**src/rtl/fsm_seq_pkg.sv**
```systemverilog
`default_nettype none
// ============================================================================
// Module  : fsm_seq_pkg
// Brief   : Shared constants and entry helpers for the fsm_seq_driver block.
// Revision: 1.0 - initial release
// ============================================================================
package fsm_seq_pkg;

    localparam int ENTRY_W = 3;
    localparam int SYM_LSB = 0;
    localparam int EXP_BIT = 2;

    typedef logic [2:0] state_t;

    localparam state_t ST_IDLE  = 3'd0;
    localparam state_t ST_CLR   = 3'd1;
    localparam state_t ST_PLAY  = 3'd2;
    localparam state_t ST_DRAIN = 3'd3;
    localparam state_t ST_DONE  = 3'd4;

    function automatic logic [1:0] entry_sym(input logic [ENTRY_W-1:0] e);
        return e[SYM_LSB +: 2];
    endfunction

    function automatic logic entry_exp(input logic [ENTRY_W-1:0] e);
        return e[EXP_BIT];
    endfunction

endpackage
`default_nettype wire

```
**src/rtl/fsm_seq_if.sv**
```systemverilog
`default_nettype none
// ============================================================================
// Module  : fsm_seq_if
// Brief   : Host-side programming, control and result bus of fsm_seq_driver.
// Revision: 1.0 - initial release
// ============================================================================
interface fsm_seq_if
    import fsm_seq_pkg::*;
#(
    parameter int AW    = 4,
    parameter int CNT_W = 8
) ();

    logic               i_wr_en;
    logic [AW-1:0]      i_wr_addr;
    logic [ENTRY_W-1:0] i_wr_data;
    logic [AW:0]        i_len;
    logic               i_start;
    logic               o_busy;
    logic               o_done;
    logic [CNT_W-1:0]   o_err_cnt;
    logic               o_first_err_vld;
    logic [AW-1:0]      o_first_err_idx;

    modport master (
        output i_wr_en, i_wr_addr, i_wr_data, i_len, i_start,
        input  o_busy, o_done, o_err_cnt, o_first_err_vld, o_first_err_idx
    );

    modport slave (
        input  i_wr_en, i_wr_addr, i_wr_data, i_len, i_start,
        output o_busy, o_done, o_err_cnt, o_first_err_vld, o_first_err_idx
    );

endinterface
`default_nettype wire

```
**src/rtl/fsm_seq_mem.sv**
```systemverilog
`default_nettype none
// ============================================================================
// Module  : fsm_seq_mem
// Brief   : DEPTH x ENTRY_W sequence store, one sync write, one async read.
// Revision: 1.0 - initial release
// ============================================================================
module fsm_seq_mem
    import fsm_seq_pkg::*;
#(
    parameter int DEPTH = 16,
    parameter int AW    = 4
) (
    input  logic               clk,
    input  logic               i_wr_en,
    input  logic [AW-1:0]      i_wr_addr,
    input  logic [ENTRY_W-1:0] i_wr_data,
    input  logic [AW-1:0]      i_rd_addr,
    output logic [ENTRY_W-1:0] o_rd_data
);

    // Contents intentionally survive reset so a sequence can be replayed.
    logic [ENTRY_W-1:0] r_mem [DEPTH];

    always_ff @(posedge clk) begin
        if (i_wr_en) begin
            r_mem[i_wr_addr] <= i_wr_data;
        end
    end

    assign o_rd_data = r_mem[i_rd_addr];

endmodule
`default_nettype wire

```
**src/rtl/fsm_seq_driver.sv**
```systemverilog
`default_nettype none
// ============================================================================
// Module  : fsm_seq_driver
// Brief   : Plays a stored symbol sequence into a Moore FSM and checks it.
// Revision: 1.0 - initial release
// ============================================================================
module fsm_seq_driver
    import fsm_seq_pkg::*;
#(
    parameter int DEPTH   = 16,
    parameter int AW      = 4,
    parameter int CLR_CYC = 2,
    parameter int CNT_W   = 8
) (
    input  logic       clk,
    input  logic       rst,
    fsm_seq_if.slave   bus,
    output logic       o_dut_rstn,
    output logic [1:0] o_sym,
    input  logic       i_dut_out
);

    localparam int CLR_W = (CLR_CYC > 1) ? $clog2(CLR_CYC) : 1;

    state_t             r_state;
    state_t             w_state_nx;
    logic [CLR_W-1:0]   r_clr_cnt;
    logic [AW-1:0]      r_idx;
    logic [AW:0]        r_len;
    logic [ENTRY_W-1:0] w_rd_data;

    logic               w_start_ok;
    logic               w_len_zero;
    logic [AW:0]        w_len_clamp;
    logic               w_clr_last;
    logic               w_play_last;

    // Two-stage check pipeline: output register, then DUT register.
    logic               r_chk1_vld;
    logic               r_chk1_exp;
    logic [AW-1:0]      r_chk1_idx;
    logic               r_chk2_vld;
    logic               r_chk2_exp;
    logic [AW-1:0]      r_chk2_idx;

    logic               r_busy;
    logic               r_done;
    logic               r_dut_rstn;
    logic [1:0]         r_sym;
    logic [CNT_W-1:0]   r_err_cnt;
    logic               r_first_vld;
    logic [AW-1:0]      r_first_idx;

    logic               w_busy_nx;
    logic               w_done_nx;
    logic               w_dut_rstn_nx;
    logic [1:0]         w_sym_nx;

    fsm_seq_mem #(
        .DEPTH (DEPTH),
        .AW    (AW)
    ) u_mem (
        .clk       (clk),
        .i_wr_en   (bus.i_wr_en && (r_state == ST_IDLE)),
        .i_wr_addr (bus.i_wr_addr),
        .i_wr_data (bus.i_wr_data),
        .i_rd_addr (r_idx),
        .o_rd_data (w_rd_data)
    );

    assign w_start_ok  = (r_state == ST_IDLE) && bus.i_start;
    assign w_len_zero  = (bus.i_len == '0);
    assign w_len_clamp = (bus.i_len > (AW+1)'(DEPTH)) ? (AW+1)'(DEPTH) : bus.i_len;
    assign w_clr_last  = (r_clr_cnt == CLR_W'(CLR_CYC - 1));
    assign w_play_last = ({1'b0, r_idx} == (r_len - (AW+1)'(1)));

    always_ff @(posedge clk) begin
        if (rst) begin
            r_state <= ST_IDLE;
        end else begin
            r_state <= w_state_nx;
        end
    end

    always_comb begin
        w_state_nx = r_state;
        case (r_state)
            ST_IDLE:  if (w_start_ok && !w_len_zero) w_state_nx = ST_CLR;
            ST_CLR:   if (w_clr_last)                w_state_nx = ST_PLAY;
            ST_PLAY:  if (w_play_last)               w_state_nx = ST_DRAIN;
            ST_DRAIN:                                w_state_nx = ST_DONE;
            ST_DONE:                                 w_state_nx = ST_IDLE;
            default:                                 w_state_nx = ST_IDLE;
        endcase
    end

    // Next values of the registered outputs; they lag the state by one cycle.
    always_comb begin
        w_busy_nx     = (w_state_nx != ST_IDLE);
        w_done_nx     = (r_state == ST_DONE) || (w_start_ok && w_len_zero);
        w_dut_rstn_nx = (r_state == ST_PLAY) || (r_state == ST_DRAIN);
        w_sym_nx      = 2'b00;
        if (r_state == ST_PLAY) begin
            w_sym_nx = entry_sym(w_rd_data);
        end else if (r_state == ST_DRAIN) begin
            w_sym_nx = r_sym;
        end
    end

    always_ff @(posedge clk) begin
        if (rst) begin
            r_clr_cnt   <= '0;
            r_idx       <= '0;
            r_len       <= '0;
            r_chk1_vld  <= 1'b0;
            r_chk1_exp  <= 1'b0;
            r_chk1_idx  <= '0;
            r_chk2_vld  <= 1'b0;
            r_chk2_exp  <= 1'b0;
            r_chk2_idx  <= '0;
            r_busy      <= 1'b0;
            r_done      <= 1'b0;
            r_dut_rstn  <= 1'b0;
            r_sym       <= 2'b00;
            r_err_cnt   <= '0;
            r_first_vld <= 1'b0;
            r_first_idx <= '0;
        end else begin
            r_busy     <= w_busy_nx;
            r_done     <= w_done_nx;
            r_dut_rstn <= w_dut_rstn_nx;
            r_sym      <= w_sym_nx;

            r_clr_cnt <= (r_state == ST_CLR)  ? r_clr_cnt + CLR_W'(1) : '0;
            r_idx     <= (r_state == ST_PLAY) ? r_idx + AW'(1)        : '0;

            if (w_start_ok && !w_len_zero) begin
                r_len <= w_len_clamp;
            end

            r_chk1_vld <= (r_state == ST_PLAY);
            r_chk1_exp <= entry_exp(w_rd_data);
            r_chk1_idx <= r_idx;
            r_chk2_vld <= r_chk1_vld;
            r_chk2_exp <= r_chk1_exp;
            r_chk2_idx <= r_chk1_idx;

            if (w_start_ok && !w_len_zero) begin
                r_err_cnt   <= '0;
                r_first_vld <= 1'b0;
                r_first_idx <= '0;
            end else if (r_chk2_vld && (i_dut_out != r_chk2_exp)) begin
                if (r_err_cnt != '1) begin
                    r_err_cnt <= r_err_cnt + CNT_W'(1);
                end
                if (!r_first_vld) begin
                    r_first_vld <= 1'b1;
                    r_first_idx <= r_chk2_idx;
                end
            end
        end
    end

    assign bus.o_busy          = r_busy;
    assign bus.o_done          = r_done;
    assign bus.o_err_cnt       = r_err_cnt;
    assign bus.o_first_err_vld = r_first_vld;
    assign bus.o_first_err_idx = r_first_idx;
    assign o_dut_rstn          = r_dut_rstn;
    assign o_sym               = r_sym;

endmodule
`default_nettype wire
```
**src/flat_wrapper.sv**
```systemverilog
// flat-port wrapper written by rule: the top's interface ports become plain ports
module fsm_seq_driver_flat import fsm_seq_pkg::*;
#(
    parameter int DEPTH   = 16,
    parameter int AW      = 4,
    parameter int CLR_CYC = 2,
    parameter int CNT_W   = 8
)
  (clk, rst, o_dut_rstn, o_sym, i_dut_out, bus_i_wr_en, bus_i_wr_addr, bus_i_wr_data, bus_i_len, bus_i_start, bus_o_busy, bus_o_done, bus_o_err_cnt, bus_o_first_err_vld, bus_o_first_err_idx);
  fsm_seq_if #(.AW(AW), .CNT_W(CNT_W)) bus_i ();
  input  logic clk;
  input  logic rst;
  output logic o_dut_rstn;
  output logic [1:0] o_sym;
  input  logic i_dut_out;
  input wire logic [$bits(bus_i.i_wr_en)-1:0] bus_i_wr_en;
  input wire logic [$bits(bus_i.i_wr_addr)-1:0] bus_i_wr_addr;
  input wire logic [$bits(bus_i.i_wr_data)-1:0] bus_i_wr_data;
  input wire logic [$bits(bus_i.i_len)-1:0] bus_i_len;
  input wire logic [$bits(bus_i.i_start)-1:0] bus_i_start;
  output wire logic [$bits(bus_i.o_busy)-1:0] bus_o_busy;
  output wire logic [$bits(bus_i.o_done)-1:0] bus_o_done;
  output wire logic [$bits(bus_i.o_err_cnt)-1:0] bus_o_err_cnt;
  output wire logic [$bits(bus_i.o_first_err_vld)-1:0] bus_o_first_err_vld;
  output wire logic [$bits(bus_i.o_first_err_idx)-1:0] bus_o_first_err_idx;
  assign bus_i.i_wr_en = bus_i_wr_en;
  assign bus_i.i_wr_addr = bus_i_wr_addr;
  assign bus_i.i_wr_data = bus_i_wr_data;
  assign bus_i.i_len = bus_i_len;
  assign bus_i.i_start = bus_i_start;
  assign bus_o_busy = bus_i.o_busy;
  assign bus_o_done = bus_i.o_done;
  assign bus_o_err_cnt = bus_i.o_err_cnt;
  assign bus_o_first_err_vld = bus_i.o_first_err_vld;
  assign bus_o_first_err_idx = bus_i.o_first_err_idx;
  fsm_seq_driver #(.DEPTH(DEPTH), .AW(AW), .CLR_CYC(CLR_CYC), .CNT_W(CNT_W)) u_core (.clk(clk), .rst(rst), .bus(bus_i), .o_dut_rstn(o_dut_rstn), .o_sym(o_sym), .i_dut_out(i_dut_out));
endmodule
```
**config.mk**
```make
export PLATFORM = ihp-sg13g2
export DESIGN_NAME = fsm_seq_driver_flat
export DESIGN_NICKNAME = d
export VERILOG_FILES = /design/src/rtl/fsm_seq_pkg.sv /design/src/rtl/fsm_seq_if.sv /design/src/rtl/fsm_seq_mem.sv /design/src/rtl/fsm_seq_driver.sv /design/src/flat_wrapper.sv
export SDC_FILE = /design/constraint.sdc
export NUM_CORES = 1
export LEC_CHECK = 0
export ABC_AREA = 1
export BUFFER_PORTS_ARGS = -buffer_cell sg13g2_buf_2
export CAP_MARGIN = 30
export CORE_MARGIN = 20
export CORE_UTILIZATION = 59
export CTS_BUF_LIST = sg13g2_buf_8 sg13g2_buf_16
export DETAILED_ROUTE_END_ITERATION = 7
export PLACE_DENSITY = 0.81
export SETUP_SLACK_MARGIN = 0.5
export SLEW_MARGIN = 25
export SYNTH_ARGS = -nofsm -noshare
export SYNTH_HDL_FRONTEND = slang
export SYNTH_HIERARCHICAL = 1
export SYNTH_SLANG_ARGS = --single-unit
```
**constraint.sdc**
```tcl
create_clock -name clk -period 1.4 [get_ports clk]
set_clock_uncertainty 0.15 [all_clocks]
set_input_delay 0.14 -clock clk [delete_from_list [all_inputs] [get_ports clk]]
set_output_delay 0.14 -clock clk [all_outputs]
set_load 0.05 [all_outputs]
```
==> results by group, run 1 <==
Status
  • Status: complete, but fails checks
  • Failing checks: fanout limit

Clock network
  • Clock Latency Late Sink: 300 ps
  • Root Driver: buf_8
  • H-tree lvl count: 4
  • CTS tree: done
  • Clock Path Buffers: 2
  • Worst-path clk slew: 30 ps
  • CTS Sinks: 91
  • Inserted Clock Buffers: 17

Power
  • Comb power frac: 10.2%
  • Clk pwr share: 34.9%
  • Net Sw Frac: 20.0%
  • Pint: 0.00603 W
  • Sequential Power Share: 54.9%
  • NetSw: 0.00151 W
  • PwrDens: 640 nW/um^2
  • P_leak: 226 nW
  • VDD IR max: 15500 uV

Placed design
  • Routability Congestion: 0.467
  • Placed Area: 9150 um^2
  • Post-DP HPWL: 10600 um
  • Inst Count DP: 661
  • IO Port Bufs: 34

Die
  • FP Rows: 30
  • Die Width: 157 um
  • Top-level I/O count: 35
  • CORE AREA: 13200 um^2
  • Starting Density: 60.9%
  • Die Area: 24500 um^2
  • Chip Height: 157 um
  • Tapcell Cnt: 0

STA
  • Slew Limit Fails: 0
  • Setup Total Neg Slack: 0 ps
  • Max-fanout violation count: 1
  • Maximum clock frequency: 721 MHz
  • Min cycle time layout: 1390 ps
  • Crit share post-route: 99.0%
  • Relative max-transition margin: 90.7%
  • Measured slew at the worst slew-check pin: 233 ps
  • RSZ-0062 raised after global routing: yes
  • Final Hold Viols: 0
  • Final setup violation count: 0

Detailed routing
  • # DRC: 0
  • Post-DRT Antenna Nets: 0
  • Vias: 4888
  • Initial drt markers: 519
  • TritonRoute pass-1 iters: 5
  • WL/cell: 31.3 um
  • Vias per cell: 6.34
  • Metal2 WL: 12300 um
  • Final wirelength: 24200 um
  • Metal3 WL post-DR: 8090 um
  • Routed wl Metal4: 3690 um

Global route
  • First-pass GRT wire length: 27000 um
  • Vias in the first global route: 4069
  • Tot GR Track Use: 9.89%
  • Metal2 global-route usage: 29.2%
  • Gr busiest metal: Metal2
  • Initial antenna violation count: 0
  • Grt Metal4 use: 0.265%
  • Pin count of the biggest net entering global routing: 17
  • Global Route Metal3 Usage: 12.3%
  • Gr ovfl total: 0

Synthesis
  • YS warnings: 5
  • Primary FF master, synth: dfrbpq_1
  • Synth unique cells: 28
  • Commonest cells post-synth: 115 x nand2_1, 91 x dfrbpq_1, 64 x inv_1
  • Cell accounting for the most synthesized area: dfrbpq_1
  • Mapped Area: 8020 um^2
  • Syn avg cell area: 15.3 um^2
  • Seq cells post-synth: 91
  • Synth top area cells: dfrbpq_1 56%, nand2_1 10%, o21ai_1 6.9%
  • Register area share after synthesis: 55.6%
  • Cells after Synth: 524
  • Top-count cell post-synth: nand2_1
  • Synth top area share: 55.6%

Layout
  • Final Instance Area: 11800 um^2
  • Layout cell share with drive strength beyond 1: 29.6%
  • Non-Filler Instances: 771
  • Layout net count: 776
  • Fillers: 307
  • Area growth syn-to-layout: 47.0%
  • Antenna diodes: 0

Job
  • Max Cap Viol: 0

Setup path
  • Largest fanout on the critical path: 6
  • Register-to-Register Path Depth: 8
  • Req. time, crit path: 1420 ps
  • Setup crit end kind: register
  • Crit path DAT: 1400 ps
  • CP Class: reg -> reg
  • Startpoint types: register

Min path
  • Tightest Hold Check Type: in -> reg
  • Hold depth: 4
[cell type report]
type                    instances  area, um^2  area share [%]
flip-flops and latches         91        4500            38.2
multi-input cells             353        3350            28.4
repair buffers                138        2020            17.2
clock buffers                  17         749            6.35
tie cells                      91         660            5.60
inverters                      67         439            3.72
clock inverters                14        76.2           0.646
[power groups by stage]
stage               clock network, W  registers (W)  logic [W]
floorplan                          0        0.00409   0.000420
global placement                   0        0.00413   0.000527
detailed placement                 0        0.00414   0.000550
CTS                          0.00258        0.00411   0.000613
global route                 0.00274        0.00416   0.000834
finish                       0.00263        0.00414   0.000772
[cells by family after synthesis]
family          after synthesis  synth area share [%]
simple gates                266                  28.1
other cells                   2                 0.181
buf+inv                      78                  6.08
xor+xnor                      3                 0.543
compound gates               84                  9.50
flops                        91                  55.6
[worst max-delay path: stages, from the launching register on]
cell	delay (ps)
dfrbpq_2	200
inv_4	30
nand3b_1	150
nor2b_2	160
nand3_1	100
buf_2	120
nor2b_2	140
buf_2	130
a21oi_2	70
[sequential cells by signal, summed over array words and instances, names as in the netlist, 2 cells and up]
name and count:
u_core/r_chk1_idx 4, u_core/r_idx 4, u_core/o_sym 2, u_core/u_mem/r_mem 48, u_core/bus.o_err_cnt 8, u_core/bus.o_first_err_idx 4, u_core/r_chk2_idx 4, u_core/r_state 3
u_core/r_len 5
[final timing paths]
check / start / end / slack [ps]
hold reg to reg: u_core/r_chk1_idx[3] / u_core/r_chk2_idx[3] / 130
hold / removal: bus_i_wr_addr[3] / u_core/u_mem/r_mem[4][0] / 30
setup / recovery: u_core/r_state[1] / u_core/u_mem/r_mem[9][2] / 10
setup reg to reg: u_core/r_state[1] / u_core/u_mem/r_mem[9][2] / 10
[per-stage QoR]
stage	worst slack (ps)	hold WS (ps)	utilization, %	power, W
global placement	35.1	97.0	69.5	0.00465
finish	13.7	27.6	89.5	0.00754
floorplan	163	89.4	-	0.00451
CTS	104	-4.75	84.1	0.00731
global route	-38.5	22.0	89.5	0.00773
detailed placement	-36.2	99.5	69.5	0.00469
[routing by layer]
metal / up-vias / share of wire [%]
Metal3: 438 / 33
Metal4: 11 / 15
Metal5: - / 0.20
Metal1: 2135 / -
Metal2: 2304 / 51
[cell usage in the layout (no fill, tap or decap), types with 2 or more instances in the layout]
| master | instances |
|---|---|
| nand2b_1 | 14 |
| nand3b_1 | 3 |
| buf_16 | 23 |
| inv_4 | 7 |
| nand3_1 | 40 |
| dlygate4sd3_1 | 10 |
| o21ai_1 | 61 |
| nor2_2 | 26 |
| buf_8 | 37 |
| a21oi_2 | 9 |
| xnor2_1 | 2 |
| inv_2 | 6 |
| nor2_1 | 17 |
| a21oi_1 | 14 |
| dfrbpq_2 | 23 |
| nor2b_1 | 11 |
| inv_1 | 66 |
| nor3_2 | 15 |
| inv_8 | 2 |
| buf_1 | 49 |
| buf_2 | 34 |
| nor2b_2 | 12 |
| tiehi | 91 |
| dfrbpq_1 | 68 |
| nand2_1 | 93 |
| nand2_2 | 31 |
[what timing repair did]
item / in CTS / in global routing
setup endpoints to repair: 96 / 98
hold buffers: 11 / 0
setup buffers: 37 / 31
hold endpoints to repair: 16 / 0
pin swaps: 34 / 38
gates resized for setup: 106 / 84
cloned: 0 / 0
(Power assumes the default switching activity.)
==> run 2: changes to the inputs <==
--- a/config.mk
+++ b/config.mk
@@ -5,14 +5,13 @@
 export SDC_FILE = /design/constraint.sdc
 export NUM_CORES = 1
 export LEC_CHECK = 0
-export ABC_AREA = 1
 export BUFFER_PORTS_ARGS = -buffer_cell sg13g2_buf_2
 export CAP_MARGIN = 30
 export CORE_MARGIN = 20
 export CORE_UTILIZATION = 59
 export CTS_BUF_LIST = sg13g2_buf_8 sg13g2_buf_16
 export DETAILED_ROUTE_END_ITERATION = 7
-export PLACE_DENSITY = 0.81
+export PLACE_DENSITY = 0.82
 export SETUP_SLACK_MARGIN = 0.5
 export SLEW_MARGIN = 25
 export SYNTH_ARGS = -nofsm -noshare
==> run 2 against run 1 <==
  * The run ends with hold timing, fanout limit, setup timing unresolved
  * Core utilization fell by 3.1 points
  * Non-clock buffer count decreased by 27
  * Wire length fell by 36%
  * Die area is 3.4% lower
==> results by group, run 2 <==
Clock network
  • Post-CTS Hold Buffers: 11 (unchanged)
  • Worst-path clk slew: 30 ps (about the same)
  • CTS tree: done
  • Clock Latency Late Sink: 300 ps (about the same)
  • Root Driver: buf_8
  • Clock Path Buffers: 2 (unchanged)
  • Inserted Clock Buffers: 17 (unchanged)
  • H-tree lvl count: 4 (unchanged)
  • CTS Sinks: 91 (unchanged)

Layout
  • Antenna diodes: 0 (unchanged)
  • Layout cell share with drive strength beyond 1: 29.2% (-0.36 points)
  • Layout net count: 563 (-27%)
  • Core Util, Final: 86.4% (-3.1 points)
  • Most frequent cells in the layout: 91 x tiehi, 72 x dfrbpq_1, 47 x mux2_1
  • Max FFs per register: 48 (unchanged)
  • Area growth syn-to-layout: 40.7%
  • Largest Register: u_core/u_mem/r_mem
  • Commonest non-fill, non-tap cell in the layout: tiehi

STA
  • Maximum clock frequency: 708 MHz (-1.9%)
  • Slew Limit Fails: 0 (unchanged)
  • RSZ-0062 raised after global routing: yes
  • Final WS setup: -13.0 ps (-26.7 ps)
  • Final Hold Viols: 1 (+1)
  • Max-fanout violation count: 1 (unchanged)
  • Measured slew at the worst slew-check pin: 211 ps (-22.4 ps)
  • Final setup violation count: 1 (+1)
  • Hold WS: -60.3 ps (-87.8 ps)
  • Crit share post-route: 101% (+1.9 points)
  • Min cycle time layout: 1410 ps (+26.6 ps)
  • Relative max-transition margin: 91.6% (+0.89 points)

Die
  • Die Area: 23700 um^2 (-3.4%)
  • FP Rows: 29 (-3.3%)
  • Top-level I/O count: 35 (unchanged)
  • Tapcell Cnt: 0 (unchanged)
  • Die Width: 154 um (-1.7%)
  • CORE AREA: 12500 um^2 (-5.3%)
  • Starting Density: 61.4% (+0.53 points)
  • Chip Height: 154 um (-1.7%)

Global route
  • Initial antenna violation count: 0 (unchanged)
  • First-pass GRT wire length: 22100 um (-18%)
  • Gr ovfl total: 0 (unchanged)
  • Tot GR Track Use: 8.32% (-1.6 points)
  • Vias in the first global route: 3321 (-18%)
  • Pin count of the biggest net entering global routing: 17 (unchanged)

Setup path
  • Largest fanout on the critical path: 7 (+1)
  • Critical-path cell with the highest stage delay: dfrbpq_2
  • Worst Path Buf+Inv: 5 (+2)
  • Total stage count of the critical path: 10 (+2)
  • Req. time, crit path: 1400 ps (-20 ps)
  • Startpoint types: register
  • Crit path DAT: 1410 ps (about the same)
  • Setup crit end kind: register
  • Largest delay share family, worst path: buffers and inverters
  • CP Class: reg -> reg
  • Register-to-Register Path Depth: 10 (+2)
  • CP peak stage delay: 210 ps (about the same)
  • Reg-to-reg setup timing slack: -10 ps (-30 ps)
  • CP cell instances: nor3_2, buf_1, buf_1, buf_2, nand2_2, buf_8, nor2_2, buf_2, a21oi_2, o21ai_1

Detailed routing
  • Final wirelength: 15400 um (-36%)
  • Routed wl Metal4: 1040 um (-72%)
  • TritonRoute pass-1 iters: 4 (-1)
  • Initial drt markers: 197 (-62%)
  • WL/cell: 27.6 um (-12%)
  • # DRC: 0 (unchanged)
  • Metal2 WL: 8860 um (-28%)
  • Vias: 3210 (-34%)
  • Post-DRT Antenna Nets: 0 (unchanged)
  • Metal3 WL post-DR: 5480 um (-32%)
  • Vias per cell: 5.75 (-9.3%)

Synthesis
  • Synth top area share: 58.2% (+2.6 points)
  • Seq cells post-synth: 91 (unchanged)
  • Cells after Synth: 336 (-36%)
  • Register area share after synthesis: 58.2% (+2.6 points)
  • Top-count cell post-synth: dfrbpq_1
  • Primary FF master, synth: dfrbpq_1
  • Mapped Area: 7660 um^2 (-4.5%)
  • Synth unique cells: 33 (+18%)
  • YS warnings: 5 (unchanged)
  • Syn avg cell area: 22.8 um^2 (+49%)
  • Cell accounting for the most synthesized area: dfrbpq_1
  • Synth top area cells: dfrbpq_1 58%, mux2_1 11%, mux4_1 6.0%
  • Commonest cells post-synth: 91 x dfrbpq_1, 47 x mux2_1, 24 x nor2_1

Job
  • Max Cap Viol: 0 (unchanged)

Placed design
  • IO Port Bufs: 34 (unchanged)
  • Post-DP HPWL: 9110 um (-14%)
  • Routability Congestion: 0.493 (+5.5%)

Power
  • VDD IR max: 8330 uV (-46%)
  • Power Total: 0.00748 W (-0.81%)
  • P_leak: 218 nW (-3.9%)
  • PwrDens: 694 nW/um^2 (+8.5%)

Status
  • Status: complete, but fails checks
  • Failing checks: hold timing, fanout limit, setup timing

Min path
  • Hold depth: 4 (unchanged)
  • Tightest Hold Check Type: in -> reg
==> run 2: cell types whose count changed after synthesis, moves of 6 or more <==
| cell | before | now |
|---|---|---|
| nand2_1 | 115 | 15 |
| nor2_1 | 35 | 24 |
| mux2_1 | 0 | 47 |
| nor3_1 | 10 | 4 |
| nand3_1 | 40 | 11 |
| inv_1 | 64 | 5 |
| mux4_1 | 0 | 12 |
| nand2_2 | 9 | 2 |
| a21oi_1 | 23 | 17 |
| o21ai_1 | 61 | 13 |
==> run 2: path summary, 6_finish.rpt <==
| check | startpoint | to |
|---|---|---|
| min reg2reg | u_core/r_chk1_vld | u_core/r_chk2_vld |
| max reg2reg | u_core/r_state[0] | u_core/r_state[0] |
| min | rst | u_core/r_clr_cnt |
| max | u_core/r_state[0] | u_core/r_state[0] |
==> run 2: worst register-to-register path, stage delays in order (launching register included) <==
cell,delay (ps)
dfrbpq_2,210
nor3_2,120
buf_1,110
buf_1,70
buf_2,80
nand2_2,70
buf_8,90
nor2_2,130
buf_2,130
a21oi_2,60
o21ai_1,70
==> run 2: final cells by class <==
type                            count  area [um^2]
Tie cell                           91          660
Multi-Input combinational cell    229         3190
Timing Repair Buffer              111         1580
Clock buffer                       17          749
Fill cell                         339         1690
Sequential cell                    91         4490
Clock inverter                     14         76.2
Inverter                            5         29.0
==> run 2: cells by family (layout without fill, tap and decap cells) <==
family	Yosys count	count (layout)	share of synthesized area, %
buffers and inverters	14	147	1.82
multiplexers	62	62	17.9
AO/OA/AOI/OAI	38	38	4.93
AND/OR/NAND/NOR	121	121	15.5
XOR/XNOR	8	8	1.52
other	2	91	0.189
flip-flops	91	91	58.2
==> run 2: repair_timing <==
item,CTS,global route
setup buffers,23,13
setup endpoints to repair,98,100
pin swaps,25,25
endpoints found under the hold margin,17,1
resized for setup,78,40
==> run 2: stage by stage <==
stage | TNS (ps) | instance area (um^2) | setup slack, ps | cells | hold slack, ps
floorplan | 0 | 8350 | 131 | 425 | 90.5
global placement | 0 | 8770 | 29.6 | 480 | 98.0
detailed placement | 0 | 8770 | 17.2 | 480 | 100
CTS | 0 | 10400 | 99.7 | 545 | -85.7
global route | -274 | 10800 | -55.5 | 558 | -64.3
finish | -13.0 | 10800 | -13.0 | 558 | -60.3
==> run 2: routing by layer <==
layer / vias up / share of wire (%) / track usage (%)
Metal1: 1619 / - / -
Metal2: 1456 / 58 / 23.2
Metal3: 135 / 36 / 11.0
Metal4: 0 / 6.7 / 0.716
Metal5: - / 0 / 0
==> run 2: report_power, final <==
| group | internal (W) | switching [W] |
|---|---|---|
| clock | 0.00174 | 0.000830 |
| sequential | 0.00406 | 0.000162 |
| combinational | 0.000421 | 0.000272 |
| total | 0.00622 | 0.00126 |
